===== config.mk =====
export PLATFORM = asap7
export DESIGN_NAME = cook_controller
export DESIGN_NICKNAME = d
export VERILOG_FILES = /design/src/rtl/cook_controller_pkg.sv /design/src/rtl/cook_controller_edge_detect.sv /design/src/rtl/cook_controller.sv
export SDC_FILE = /design/constraint.sdc
export NUM_CORES = 1
export LEC_CHECK = 0
export BUFFER_PORTS_ARGS = -buffer_cell BUFx3_ASAP7_75t_R
export CAP_MARGIN = 20
export CORE_MARGIN = 1.5
export CORE_UTILIZATION = 50
export CORNER = TC
export CTS_BUF_LIST = BUFx8_ASAP7_75t_R
export DETAILED_ROUTE_END_ITERATION = 8
export GPL_TIMING_DRIVEN = 0
export PLACE_DENSITY_LB_ADDON = 0.2
export SKIP_CTS_REPAIR_TIMING = 1
export SLEW_MARGIN = 20
export SYNTH_ARGS = -nofsm -noshare
export SYNTH_HDL_FRONTEND = slang
export SYNTH_SLANG_ARGS = --single-unit

===== constraint.sdc =====
# times in ps, capacitances in fF
create_clock -name clock -period 249 [get_ports clock]
set_input_delay 24.9 -clock clock [delete_from_list [all_inputs] [get_ports clock]]
set_output_delay 24.9 -clock clock [all_outputs]
set_load 0.5 [all_outputs]

===== src/rtl/cook_controller_pkg.sv =====
// ============================================================================
// cook_controller_pkg : shared state encoding, widths and default limits
// Revision: 1.0
// ============================================================================
`default_nettype none

package cook_controller_pkg;

  localparam int c_SEC_W             = 4;
  localparam int c_MAX_TIME_DEF      = 15;
  localparam int c_SIREN_SECONDS_DEF = 5;

  localparam logic [c_SEC_W-1:0] c_SEC_ZERO = '0;
  localparam logic [c_SEC_W-1:0] c_SEC_ONE  = c_SEC_W'(1);

  typedef enum logic [1:0] {
    IDLE  = 2'd0,
    COOK  = 2'd1,
    PAUSE = 2'd2,
    DONE  = 2'd3
  } state_t;

endpackage

`default_nettype wire


===== src/rtl/cook_controller_edge_detect.sv =====
// ============================================================================
// edge_detect : rising-edge detector whose history resets high, so a level
// already asserted when reset releases is not reported as an edge.
// Revision: 1.0
// ============================================================================
`default_nettype none

module edge_detect
  import cook_controller_pkg::*;
(
  input  logic clock,
  input  logic reset,
  input  logic din,
  output logic rise
);

  logic prev_q;
  logic prev_d;

  always_comb begin
    prev_d = din;
  end

  always_ff @(posedge clock or posedge reset) begin
    if (reset) begin
      prev_q <= 1'b1;
    end else begin
      prev_q <= prev_d;
    end
  end

  assign rise = din & ~prev_q;

endmodule

`default_nettype wire


===== src/rtl/cook_controller.sv =====
// ============================================================================
// cook_controller : cooking sequence FSM; loads the countdown timer, tracks
// remaining seconds from 1 Hz ticks and drives heater, lamp and siren.
// Revision: 1.0
// ============================================================================
`default_nettype none

module cook_controller
  import cook_controller_pkg::*;
#(
  parameter int MAX_TIME      = c_MAX_TIME_DEF,
  parameter int SIREN_SECONDS = c_SIREN_SECONDS_DEF
) (
  input  logic               clock,
  input  logic               reset,
  input  logic [c_SEC_W-1:0] time_value,
  input  logic               start_btn,
  input  logic               cancel_btn,
  input  logic               door_open,
  input  logic               one_hz_enable,
  input  logic               half_hz_enable,
  output logic               start_timer,
  output logic [c_SEC_W-1:0] timer_value,
  output logic               heater_on,
  output logic               lamp_on,
  output logic               siren_on,
  output logic [c_SEC_W-1:0] remaining,
  output logic [1:0]         state
);

  localparam logic [c_SEC_W-1:0] c_MAX   = c_SEC_W'(MAX_TIME);
  localparam logic [c_SEC_W-1:0] c_SIREN = c_SEC_W'(SIREN_SECONDS);

  logic w_start_rise;
  logic w_cancel_rise;
  logic w_start;
  logic w_cancel;
  logic [c_SEC_W-1:0] w_clamped;

  state_t             state_q,       state_d;
  logic [c_SEC_W-1:0] remaining_q,   remaining_d;
  logic [c_SEC_W-1:0] siren_cnt_q,   siren_cnt_d;
  logic               start_timer_q, start_timer_d;
  logic [c_SEC_W-1:0] timer_value_q, timer_value_d;
  logic               heater_on_q,   heater_on_d;
  logic               lamp_on_q,     lamp_on_d;
  logic               siren_on_q,    siren_on_d;

  edge_detect u_start_edge (
    .clock (clock),
    .reset (reset),
    .din   (start_btn),
    .rise  (w_start_rise)
  );

  edge_detect u_cancel_edge (
    .clock (clock),
    .reset (reset),
    .din   (cancel_btn),
    .rise  (w_cancel_rise)
  );

  // Presses landing in the cycle a load pulse is out are dropped, which keeps
  // start_timer from ever being high on two consecutive cycles.
  assign w_start   = w_start_rise  & ~start_timer_q;
  assign w_cancel  = w_cancel_rise & ~start_timer_q;
  assign w_clamped = (time_value > c_MAX) ? c_MAX : time_value;

  always_comb begin
    state_d       = state_q;
    remaining_d   = remaining_q;
    siren_cnt_d   = siren_cnt_q;
    start_timer_d = 1'b0;
    timer_value_d = timer_value_q;

    unique case (state_q)
      IDLE: begin
        if (!w_cancel && !door_open && w_start && (time_value != c_SEC_ZERO)) begin
          state_d       = COOK;
          remaining_d   = w_clamped;
          start_timer_d = 1'b1;
          timer_value_d = w_clamped;
        end
      end
      COOK: begin
        if (w_cancel) begin
          state_d       = IDLE;
          remaining_d   = c_SEC_ZERO;
          start_timer_d = 1'b1;
          timer_value_d = c_SEC_ZERO;
        end else if (door_open) begin
          state_d = PAUSE;
        end else if (one_hz_enable) begin
          if (remaining_q <= c_SEC_ONE) begin
            state_d     = DONE;
            remaining_d = c_SEC_ZERO;
            siren_cnt_d = c_SIREN;
          end else begin
            remaining_d = remaining_q - c_SEC_ONE;
          end
        end
      end
      PAUSE: begin
        if (w_cancel) begin
          state_d       = IDLE;
          remaining_d   = c_SEC_ZERO;
          start_timer_d = 1'b1;
          timer_value_d = c_SEC_ZERO;
        end else if (!door_open && w_start) begin
          state_d       = COOK;
          start_timer_d = 1'b1;
          timer_value_d = remaining_q;
        end
      end
      DONE: begin
        if (w_cancel || door_open) begin
          state_d     = IDLE;
          siren_cnt_d = c_SEC_ZERO;
        end else if (one_hz_enable) begin
          if (siren_cnt_q <= c_SEC_ONE) begin
            state_d     = IDLE;
            siren_cnt_d = c_SEC_ZERO;
          end else begin
            siren_cnt_d = siren_cnt_q - c_SEC_ONE;
          end
        end
      end
      default: state_d = IDLE;
    endcase

    // Outputs are decoded from the next state so they change on the same edge.
    heater_on_d = (state_d == COOK);
    lamp_on_d   = (state_d == COOK) || (state_d == PAUSE);
    siren_on_d  = (state_d == DONE) && half_hz_enable;
  end

  always_ff @(posedge clock or posedge reset) begin
    if (reset) begin
      state_q       <= IDLE;
      remaining_q   <= c_SEC_ZERO;
      siren_cnt_q   <= c_SEC_ZERO;
      start_timer_q <= 1'b0;
      timer_value_q <= c_SEC_ZERO;
      heater_on_q   <= 1'b0;
      lamp_on_q     <= 1'b0;
      siren_on_q    <= 1'b0;
    end else begin
      state_q       <= state_d;
      remaining_q   <= remaining_d;
      siren_cnt_q   <= siren_cnt_d;
      start_timer_q <= start_timer_d;
      timer_value_q <= timer_value_d;
      heater_on_q   <= heater_on_d;
      lamp_on_q     <= lamp_on_d;
      siren_on_q    <= siren_on_d;
    end
  end

  assign start_timer = start_timer_q;
  assign timer_value = timer_value_q;
  assign heater_on   = heater_on_q;
  assign lamp_on     = lamp_on_q;
  assign siren_on    = siren_on_q;
  assign remaining   = remaining_q;
  assign state       = state_q;

endmodule

`default_nettype wire


===== asap7_excerpts/config.mk =====
# From asap7/config.mk (excerpt)
# A value set with ?= is a default, which the design's own settings replace.
export DONT_USE_CELLS          = *x1p*_ASAP7* *xp*_ASAP7*
export DONT_USE_CELLS          += SDF* ICG*
export IO_PLACER_H             ?= M4
export IO_PLACER_V             ?= M5
export MIN_ROUTING_LAYER       ?= M2
export MIN_CLK_ROUTING_LAYER   ?= M4
export MAX_ROUTING_LAYER       ?= M7

===== asap7_excerpts/tech.lef =====
# From asap7/lef/asap7_tech_1x_201209.lef (excerpt)
LAYER M2
  TYPE ROUTING ;
  DIRECTION HORIZONTAL ;
  WIDTH 0.018 ;
  PITCH 0.045 0.036 ;
END M2
LAYER M3
  TYPE ROUTING ;
  DIRECTION VERTICAL ;
  PITCH 0.036 ;
  WIDTH 0.018 ;
END M3
LAYER M4
  TYPE ROUTING ;
  DIRECTION HORIZONTAL ;
  PITCH 0.048 ;
  WIDTH 0.024 ;
END M4
LAYER M5
  TYPE ROUTING ;
  DIRECTION VERTICAL ;
  PITCH 0.048 ;
  WIDTH 0.024 ;
END M5
LAYER M6
  TYPE ROUTING ;
  DIRECTION HORIZONTAL ;
  PITCH 0.064 ;
  WIDTH 0.032 ;
END M6
LAYER M7
  TYPE ROUTING ;
  DIRECTION VERTICAL ;
  PITCH 0.064 ;
  WIDTH 0.032 ;
  TYPE ROUTING ;
  DIRECTION VERTICAL ;
END M7
# From asap7/lef/asap7sc7p5t_28_R_1x_220121a.lef (excerpt)
SITE asap7sc7p5t
  CLASS CORE ;
  SIZE 0.054 BY 0.270 ;
END asap7sc7p5t

===== asap7_excerpts/setRC.tcl =====
# From asap7/setRC.tcl (excerpt)
# kohm/um and fF/um, for estimates until the routed wires are extracted.
set_layer_rc -layer M2 -resistance 4.62311E-02 -capacitance 1.84542E-01
set_layer_rc -layer M3 -resistance 3.63251E-02 -capacitance 1.53955E-01
set_layer_rc -layer M4 -resistance 2.03083E-02 -capacitance 1.89434E-01
set_layer_rc -layer M5 -resistance 1.93005E-02 -capacitance 1.71593E-01
set_layer_rc -layer M6 -resistance 1.18619E-02 -capacitance 1.76146E-01
set_layer_rc -layer M7 -resistance 1.25311E-02 -capacitance 1.47030E-01
set_wire_rc -signal -resistance 3.23151E-02 -capacitance 1.73323E-01
set_wire_rc -clock -resistance 5.13971E-02 -capacitance 1.44549E-01

===== asap7_excerpts/cells.lib =====
/* Parts of the Liberty data used for synthesis and timing (excerpt, values as in the source). It
   holds, for a selection of cell families, the type with the most instances after synthesis of run
   1. Some cells of the worst setup path after synthesis of run 1 are included. Delay tables are
   given for some arcs of that path. Of an arc's conditions, only those that set its delay on the
   path are kept. All files have the units and conditions of the first. Everything else is left out.
   */
/* asap7/lib/NLDM/asap7sc7p5t_AO_RVT_TT_nldm_211120.lib.gz */
library (asap7sc7p5t_AO_RVT_TT_nldm_211120) {
  delay_model : table_lookup;
  capacitive_load_unit (1,ff);
  leakage_power_unit : "1pW";
  time_unit : "1ps";
  voltage_unit : "1V";
  nom_temperature : 25;
  nom_voltage : 0.7;
  operating_conditions (PVT_0P7V_25C) {
    process : 1;
    temperature : 25;
    voltage : 0.7;
  }
  lu_table_template (delay_template_7x7_x1) {
    variable_1 : input_net_transition;
    variable_2 : total_output_net_capacitance;
  }
  cell (AO31x2_ASAP7_75t_R) {
    area : 0.23328;
    pin (Y) {
      direction : output;
      function : "(A1 * A2 * A3) + (B)";
      timing () {
        related_pin : "B";
        timing_sense : positive_unate;
        timing_type : combinational;
        when : "(A1 * A2 * !A3)";
        cell_rise (delay_template_7x7_x1) {
          index_1 ("5, 10, 20, 40, 80, 160, 320");
          index_2 ("1.44, 2.88, 5.76, 11.52, 23.04, 46.08, 92.16");
          values ( \
            "23.1034, 27.172, 33.856, 45.8553, 68.8557, 114.464, 205.637", \
            "24.6817, 28.6435, 35.279, 47.2633, 70.2593, 115.92, 207.099", \
            "27.9571, 31.9577, 38.6684, 50.6507, 73.6628, 119.332, 210.517", \
            "34.2765, 38.3376, 45.0851, 57.1325, 80.0991, 125.744, 216.96", \
            "43.6856, 48.0424, 55.0227, 67.2196, 90.31, 135.951, 227.187", \
            "57.2632, 62.0704, 69.4457, 81.9125, 105.101, 150.949, 242.083", \
            "76.7812, 82.2586, 90.3862, 103.38, 126.755, 172.509, 263.876" \
          );
        }
      }
    }
    pin (A1) {
      direction : input;
      capacitance : 1.10756;
      rise_capacitance : 1.09548;
      fall_capacitance : 1.10756;
    }
    pin (A2) {
      direction : input;
      capacitance : 1.03094;
      rise_capacitance : 1.03094;
      fall_capacitance : 1.02899;
    }
    pin (A3) {
      direction : input;
      capacitance : 1.02065;
      rise_capacitance : 1.02065;
      fall_capacitance : 1.01781;
    }
    pin (B) {
      direction : input;
      capacitance : 0.911775;
      rise_capacitance : 0.911775;
      fall_capacitance : 0.910546;
    }
  }
}
/* asap7/lib/NLDM/asap7sc7p5t_INVBUF_RVT_TT_nldm_220122.lib.gz */
library (asap7sc7p5t_INVBUF_RVT_TT_nldm_211120) {
  cell (INVx1_ASAP7_75t_R) {
    area : 0.04374;
    leakage_power () {
      value : 51.1588;
    }
    pin (Y) {
      direction : output;
      function : "!A";
    }
    pin (A) {
      direction : input;
      capacitance : 0.619928;
      rise_capacitance : 0.619928;
      fall_capacitance : 0.619647;
    }
  }
}
/* asap7/lib/NLDM/asap7sc7p5t_SEQ_RVT_TT_nldm_220123.lib */
library (asap7sc7p5t_SEQ_RVT_TT_nldm_220123) {
  lu_table_template (delay_template_7x7) {
    variable_1 : input_net_transition;
    variable_2 : total_output_net_capacitance;
  }
  cell (DFFASRHQNx1_ASAP7_75t_R) {
    area : 0.37908;
    leakage_power () {
      value : 288.555;
    }
    pin (QN) {
      direction : output;
      function : "IQN";
      timing () {
        related_pin : "CLK";
        timing_sense : non_unate;
        timing_type : rising_edge;
        cell_fall (delay_template_7x7) {
          index_1 ("5, 10, 20, 40, 80, 160, 320");
          index_2 ("0.72, 1.44, 2.88, 5.76, 11.52, 23.04, 46.08");
          values ( \
            "52.3163, 58.133, 67.2161, 80.6453, 102.26, 141.037, 216.121", \
            "54.0278, 59.8579, 68.9454, 82.3745, 103.994, 142.767, 217.848", \
            "57.3852, 63.2169, 72.3062, 85.7377, 107.359, 146.133, 221.215", \
            "63.0432, 68.8819, 77.9739, 91.4094, 113.046, 151.79, 226.828", \
            "71.2421, 77.1001, 86.1947, 99.6339, 121.274, 160.028, 235.072", \
            "82.509, 88.3227, 97.4044, 110.844, 132.466, 171.227, 246.26", \
            "97.6352, 103.419, 112.47, 125.896, 147.549, 186.348, 261.403" \
          );
        }
      }
    }
    pin (CLK) {
      direction : input;
      capacitance : 0.462899;
      rise_capacitance : 0.462899;
      fall_capacitance : 0.461096;
    }
    pin (D) {
      direction : input;
      capacitance : 0.561679;
      rise_capacitance : 0.561679;
      fall_capacitance : 0.558755;
    }
    pin (RESETN) {
      direction : input;
      capacitance : 0.73979;
      rise_capacitance : 0.73979;
      fall_capacitance : 0.737324;
    }
    pin (SETN) {
      direction : input;
      capacitance : 1.07945;
      rise_capacitance : 1.07724;
      fall_capacitance : 1.07945;
    }
    ff (IQN,IQNN) {
      clear : "!SETN";
      clocked_on : "CLK";
      next_state : "!D";
      preset : "!RESETN";
    }
  }
}
/* asap7/lib/NLDM/asap7sc7p5t_SIMPLE_RVT_TT_nldm_211120.lib.gz */
library (asap7sc7p5t_SIMPLE_RVT_TT_nldm_211120) {
  lu_table_template (delay_template_7x7_x1) {
    variable_1 : input_net_transition;
    variable_2 : total_output_net_capacitance;
  }
  cell (AND3x1_ASAP7_75t_R) {
    area : 0.08748;
    leakage_power () {
      value : 100.76;
    }
    pin (Y) {
      direction : output;
      function : "(A * B * C)";
    }
    pin (A) {
      direction : input;
      capacitance : 0.589755;
      rise_capacitance : 0.589102;
      fall_capacitance : 0.589755;
    }
    pin (B) {
      direction : input;
      capacitance : 0.553015;
      rise_capacitance : 0.553015;
      fall_capacitance : 0.541101;
    }
    pin (C) {
      direction : input;
      capacitance : 0.55229;
      rise_capacitance : 0.55229;
      fall_capacitance : 0.539277;
    }
  }
  cell (XNOR2x1_ASAP7_75t_R) {
    area : 0.17496;
    pin (Y) {
      direction : output;
      function : "(A * B) + (!A * !B)";
      timing () {
        related_pin : "A";
        timing_sense : positive_unate;
        timing_type : combinational;
        when : "B";
        cell_fall (delay_template_7x7_x1) {
          index_1 ("5, 10, 20, 40, 80, 160, 320");
          index_2 ("0.72, 1.44, 2.88, 5.76, 11.52, 23.04, 46.08");
          values ( \
            "17.6996, 19.9394, 24.0637, 32.0966, 48.2442, 80.7502, 145.909", \
            "19.3918, 21.6212, 25.8281, 33.9543, 50.0417, 82.5506, 147.715", \
            "22.6639, 24.9484, 29.152, 37.3107, 53.5036, 86.0182, 151.183", \
            "27.9816, 30.2574, 34.5572, 42.8573, 59.1928, 91.6525, 156.847", \
            "35.312, 37.8061, 42.2731, 50.5731, 66.8038, 99.382, 164.512", \
            "45.2438, 47.9869, 52.6594, 61.1154, 77.5503, 110.139, 175.076", \
            "58.4098, 61.5383, 66.6368, 75.4158, 91.9182, 124.48, 189.388" \
          );
        }
      }
    }
    pin (A) {
      direction : input;
      capacitance : 1.51956;
      rise_capacitance : 1.48636;
      fall_capacitance : 1.51956;
    }
    pin (B) {
      direction : input;
      capacitance : 1.51635;
      rise_capacitance : 1.50544;
      fall_capacitance : 1.51635;
    }
  }
}

# Use of the excerpt's cells after synthesis of run 1
# synth_cell_usage
lib_cell	n	area_um2
INVx1	21	0.919
DFFASRHQNx1	20	7.582
AND3x1	12	1.050
AO31x2	1	0.233
XNOR2x1	1	0.175
other types (29)	74	7.990
total	129	17.948

# Worst setup path after synthesis of run 1, arc by arc
# OpenSTA, ideal clock, no wires.
# synth_launch
kind	register to register
launch_clock_arrival_ps	0.0
# synth_arcs
lib_cell	pins	edge_in_out	input_transition_ps	fanout	load_fF	arc_delay_ps	out_arrival_ps
DFFASRHQNx1	CLK->QN	rise->fall	0.0	1	1.20	54.5	54.5
BUFx6f	A->Y	fall->fall	25.6	9	7.56	26.4	80.9
XNOR2x1	A->Y	fall->fall	13.6	7	6.60	37.5	118.4
INVx2	A->Y	fall->rise	46.4	1	0.91	13.7	132.1
AO31x2	B->Y	rise->rise	15.3	10	8.50	42.8	174.8
AND3x1	A->Y	rise->rise	42.7	1	0.57	30.6	205.4
AO21x2	B->Y	rise->rise	12.4	1	0.56	16.2	221.6
# synth_path_end
t_arrival_ps	221.6
required_time_ps	230.2
setup_slack_ps	8.6

==> metrics.txt, run 1 <==
Final Critical Period=245 ps; drt drc=0; DR vias=1,383; #FFs+latches synth=20; CP required=276 ps; Port Buffer Count=24; final slew viol count=0; fraction of layout cells with a size suffix above 1=37.4%; Tot GR Track Use=4.99%; simple-gate portion of the synthesized area=21.6%; Hold Vio Cnt, Final=0; Reg2Reg Setup Slack=4 ps; Hold/Removal Path Class=in -> reg; Worst Reg-to-Reg Cells=5; routed wire length=362 microns; Worst Setup End Kind=flop; setup violators final=0; Cells after Synth=129; min-delay src=half_hz_enable; first-pass GRT wire length=519 microns; # diodes=0; Max-Slew Margin vs Limit=46.4%; starting density of the core=53.3%; DP HPWL=268 microns; largest family of logic cells by synthesized area=compound AO/OA/AOI/OAI gates; core area=33.7 sq um; Clock Tree Buf Depth=2; register area share after synthesis=42.2%; number of global-route vias before repair=1,240; Hold Path Depth=2; FF-to-FF End=siren_cnt_q[1]$_DFFE_PP0P_; Placer Congestion=0.514; Worst Path Max Fanout=6; Die Height=8.99 microns; Cell Count, Final, Fillers Out=229; CTS tree=built; period utilization=98.3%; Top Ports=25; Max Cap Viol=0; Final Skew=2.15 ps; vias per cell=6.04; Hold Path End=siren_on$_DFF_PP0_; status=completed; Max IR drop VDD=7.78 mV; total grt overflow=0; Pwr Density=23,600 nW/um^2; compound-cell area share of the yosys netlist=24.5%; CP max stage delay=72 ps; area delta synth->final=34.4%; Tot Pwr=0.570 mW; Post-DRT Antenna Nets=0; Startpoint Class=flop; RSZ-0062 raised after global routing=yes; instance count on the critical path=5; largest net degree at the start of global routing=21; htree depth=1; worst flop-to-flop path startpoint=start_timer$_DFF_PP0_; CP max-delay cell=DFFASRHQNx1; chip width=8.99 microns; post-synth cell types=34; Avg Cell Area, Syn=0.139 sq um; Die ar.=80.8 sq um; setup_tns=0 ps; dpl cells=214; worst slew pin tran=172 ps; Arrival @ worst endpoint=272 ps; Post-synth ARST share=100%; Fillers=173; Yosys warning count=1; starting DRC count in detailed routing=40; critical-path cell list=AND3x2 > OR3x1 > AOI221x1 > BUFx3 > AO32x1; maximum clock rate=4090 MHz; Top delay family on crit path=flip-flops; Pleak=18.4 nW; Reg clk slew, reported paths=15 ps; Main synth FF type=DFFASRHQNx1; Worst Path Buf+Inv=1; CTS root buf=BUFx8; First-pass DRT Iterations=3; WS Path Type=reg -> reg; clock sink total=20; WL/cell=1.58 microns; XOR/XNOR share of the synthesized area=2.76%; row count=21; Nets=200; Worst-Skew Late Latency=45 ps; Syn Std Cell Area=17.9 sq um; CTS Buf Count=3; fraction of the mapped netlist area in adder cells=0%
## per-stage QoR
step / util (%) / hold WS, ps / worst slack [ps] / instance area (sq um)
2_1_floorplan: - / 14.5 / 8.62 / 18.8
3_3_place_gp: 65.6 / 30.0 / -2.97 / 22.1
3_5_place_dp: 65.6 / 30.1 / -5.17 / 22.1
4_1_cts: 67.2 / -18.8 / -8.57 / 22.6
5_1_grt: 71.6 / 0.743 / -3.26 / 24.1
6_report: 71.6 / 2.06 / 4.21 / 24.1
## flip-flops by register name (all words and copies together), names as in the netlist, 2 cells and up
register     count
remaining        4
siren_cnt_q      4
timer_value      4
state            2
## routing by layer
layer | vias to the layer above | GRT usage [%] | routed length (microns)
M3 | 83 | 9.99 | 182
M1 | 543 | - | -
M7 | - | 0 | 0
M6 | 0 | 0 | 0
M2 | 737 | 10.8 | 134
M5 | 0 | 1.78 | 17
M4 | 20 | 1.77 | 28
## layout by cell type (no fill, tap or decap), types with 3 or more instances in the layout
master | netlist | routed
AND2x2 | 4 | 3
AND3x1 | 12 | 10
AND4x1 | 3 | 3
AO21x1 | 6 | 6
AOI21x1 | 8 | 8
AOI22x1 | 3 | 3
BUFx2 | 0 | 4
BUFx3 | 2 | 32
BUFx6f | 2 | 3
BUFx8 | 0 | 3
DFFASRHQNx1 | 20 | 20
INVx1 | 21 | 21
INVx2 | 3 | 3
NAND2x1 | 4 | 4
OA21x2 | 6 | 6
OAI21x1 | 3 | 3
OR3x1 | 6 | 6
TIEHIx1 | 1 | 20
## worst max-delay path by stage
stage	to	slack [ps]	startpoint
final	siren_cnt_q[1]$_DFFE_PP0P_	4	start_timer$_DFF_PP0_
after global routing	siren_cnt_q[1]$_DFFE_PP0P_	-3	start_timer$_DFF_PP0_
after CTS	timer_value[3]$_DFFE_PP0P_	-9	state[1]$_DFF_PP0_
after detailed placement	siren_cnt_q[0]$_DFFE_PP0P_	-5	start_timer$_DFF_PP0_
after global placement	timer_value[3]$_DFFE_PP0P_	-3	state[0]$_DFF_PP0_
after floorplan	timer_value[1]$_DFFE_PP0P_	9	state[0]$_DFF_PP0_
## report_power, final
group	total [mW]	internal [mW]	leakage [nW]	switching, mW
clock	0.0689	0.0411	0.716	0.0278
sequential	0.160	0.135	3.42	0.0249
combinational	0.341	0.173	14.3	0.168
total	0.570	0.350	18.4	0.220
## cell families (layout without fill, tap and decap cells)
| family | count (synthesis) | after routing |
|---|---|---|
| AOI/OAI and AO/OA | 37 | 38 |
| xor gates and xnor gates | 3 | 3 |
| buffers and inverters | 28 | 66 |
| DFF | 20 | 20 |
| other | 1 | 20 |
| and+or+nand+nor | 40 | 40 |
## cells in the mapped netlist, types with 3 or more instances
cell          n  area share (%)
AND2x2        4             1.9
AOI22x1       3             2.4
OA21x2        6             3.4
DFFASRHQNx1  20              42
AND4x1        3             1.7
AO21x1        6             2.9
OAI21x1       3             1.9
AND3x1       12             5.8
INVx1        21             5.1
NAND2x1       4             1.9
AOI21x1       8             5.2
INVx2         3            0.97
OR3x1         6             2.9
## area by class of cell
cell class,count,area [sq um],area share [%]
multi-input cells,81,9.29,38.5
flip-flops and latches,20,7.58,31.4
repair buffers,35,3.06,12.7
well taps,42,1.22,5.08
inverters,24,1.09,4.53
tie cells,20,0.875,3.63
clock buffers,3,0.525,2.18
plain buffers,4,0.467,1.93
Note: power is estimated with default switching activity, not from simulation.
==> run 2: changes to the inputs <==
- PLACE_DENSITY: unset -> 0.76
- PLACE_DENSITY_LB_ADDON: 0.2 -> unset
==> run 2 against run 1 <==
  * Worst setup slack worse by 0.13 ps
  * Die area did not move
  * Register-to-register slack is essentially flat
  * Critical path depth unchanged
  * Clock skew fell by 0.61 ps
  * Critical endpoint is now remaining[1]$_DFFE_PP0P_
  * Sequential power hardly changed
==> metrics.txt, run 2 (synthesis results as in run 1) <==
row count=21; setup violators final=0; M3 wire length=187 microns; Worst Reg-to-Reg Cells=5; drt drc=0; starting density of the core=53.3%; clock share of power=14.7%; Crit. Startpoint=start_timer$_DFF_PP0_; Startpoint Class=flop; DP HPWL=276 microns; Final Skew=1.54 ps; sequential power share=27.9%; WL M2=137 microns; Worst-Skew Late Latency=44 ps; Clock Tree Buf Depth=2; Arrival @ worst endpoint=285 ps; clock sink total=20; area of the multi-input gates=9.03 sq um; CTS Buf Count=3; Top Ports=25; Fillers=181; FF/Latch Area=7.58 sq um; Tot GR Track Use=5.40%; fraction of layout cells with a size suffix above 1=36.4%; routed wire length=365 microns; net switching power=0.221 mW; WS Path Type=reg -> reg; worst flop-to-flop path startpoint=start_timer$_DFF_PP0_; Max IR drop VDD=7.08 mV; Final Critical Period=245 ps; First-pass DRT Iterations=2; total grt overflow=0; vias per cell=6.25; starting DRC count in detailed routing=49; CTS tree=built; Max-Slew Margin vs Limit=47.6%; Die Height=8.99 microns; final slew viol count=0; Hold Vio Cnt, Final=0; Reg2Reg Setup Slack=4 ps; Worst setup endpoint=remaining[1]$_DFFE_PP0P_; worst slew pin tran=168 ps; Die ar.=80.8 sq um; Cell Count, Final, Fillers Out=226; Worst Path Max Fanout=5; M3 usage=11.1%; Worst Setup End Kind=flop; dpl cells=214; Reg clk slew, reported paths=15 ps; Nets=196; M4 WL post-DR=25 microns; period utilization=98.4%; sw frac=38.4%; Max Cap Viol=0; Pint=0.354 mW; grt M2 use=11.7%; most common cell after layout, fill and taps aside=BUFx3; core area=33.7 sq um; first-pass GRT wire length=560 microns; Gate power share=57.4%; WHS=0.0296 ps; # diodes=0; FF-to-FF End=remaining[1]$_DFFE_PP0P_; RSZ-0062 raised after global routing=yes; Top Usage Layer GRT=M2; maximum clock rate=4080 MHz; Port Buffer Count=24; largest net degree at the start of global routing=21; htree depth=1; most frequent cells in the layout=29 x BUFx3, 21 x INVx1, 20 x DFFASRHQNx1, 20 x TIEHIx1, 10 x AND3x1; CTS root buf=BUFx8; Hold/Removal Path Class=in -> reg; DR vias=1,413; area delta synth->final=32.0%; status=completed; Pwr Density=24,200 nW/um^2; Placer Congestion=0.525; Post-DRT Antenna Nets=0; WL/cell=1.62 microns; Pleak=17.9 nW; CP required=289 ps; chip width=8.99 microns; number of global-route vias before repair=1,260; Util after Layout=70.3%; global routing usage on M4=1.77%
## run 2: worst min path at each step
stage | startpoint | endpoint | slack (ps) | cells after the start
finish | cancel_btn | u_cancel_edge.prev_q$_DFF_PP1_ | 0.03 | 2
global route | cancel_btn | u_cancel_edge.prev_q$_DFF_PP1_ | 0.7 | 2
CTS | start_btn | u_start_edge.prev_q$_DFF_PP1_ | -19 | 1
detailed placement | start_btn | u_start_edge.prev_q$_DFF_PP1_ | 30 | 1
global placement | start_btn | u_start_edge.prev_q$_DFF_PP1_ | 30 | 1
floorplan | cancel_btn | u_cancel_edge.prev_q$_DFF_PP1_ | 15 | 0
## run 2: per-stage QoR
step	power, mW	TNS (ps)	cell area [sq um]	setup WS [ps]
2_1_floorplan	0.396	0	18.8	8.62
3_3_place_gp	0.461	-9.18	22.1	-2.85
3_5_place_dp	0.466	-14.9	22.1	-5.16
4_1_cts	0.551	-24.4	22.8	-6.85
5_1_grt	0.594	-4.18	23.7	-1.30
6_report	0.574	0	23.7	4.08
## run 2: critical path, stage by stage, from the launching register on
cell	delay, ps
DFFASRHQNx1	72
AND3x1	41
AND3x1	40
AO31x2	37
AND4x1	38
AOI21x1	11
## run 2: routing by layer
metal	part of all wire [%]	vias up
M1	-	536
M2	38	775
M3	51	85
M4	6.8	17
M5	4.1	0
M6	0	0
M7	0	-
## run 2: final cells by class
| type | instances | share of cell area (%) |
|---|---|---|
| inverters | 24 | 4.62 |
| multi-input cells | 81 | 38.1 |
| flip-flops and latches | 20 | 32.0 |
| tie cells | 20 | 3.69 |
| clock buffers | 4 | 2.95 |
| well taps | 42 | 5.17 |
| repair buffers | 31 | 11.5 |
| plain buffers | 4 | 1.97 |
## run 2: power by group through the flow
stage,registers (mW),clock network [mW],logic [mW]
after global placement,0.161,0,0.301
final,0.160,0.0846,0.330
after detailed placement,0.162,0,0.304
after CTS,0.160,0.0850,0.306
after global routing,0.162,0.0881,0.344
after floorplan,0.158,0,0.238
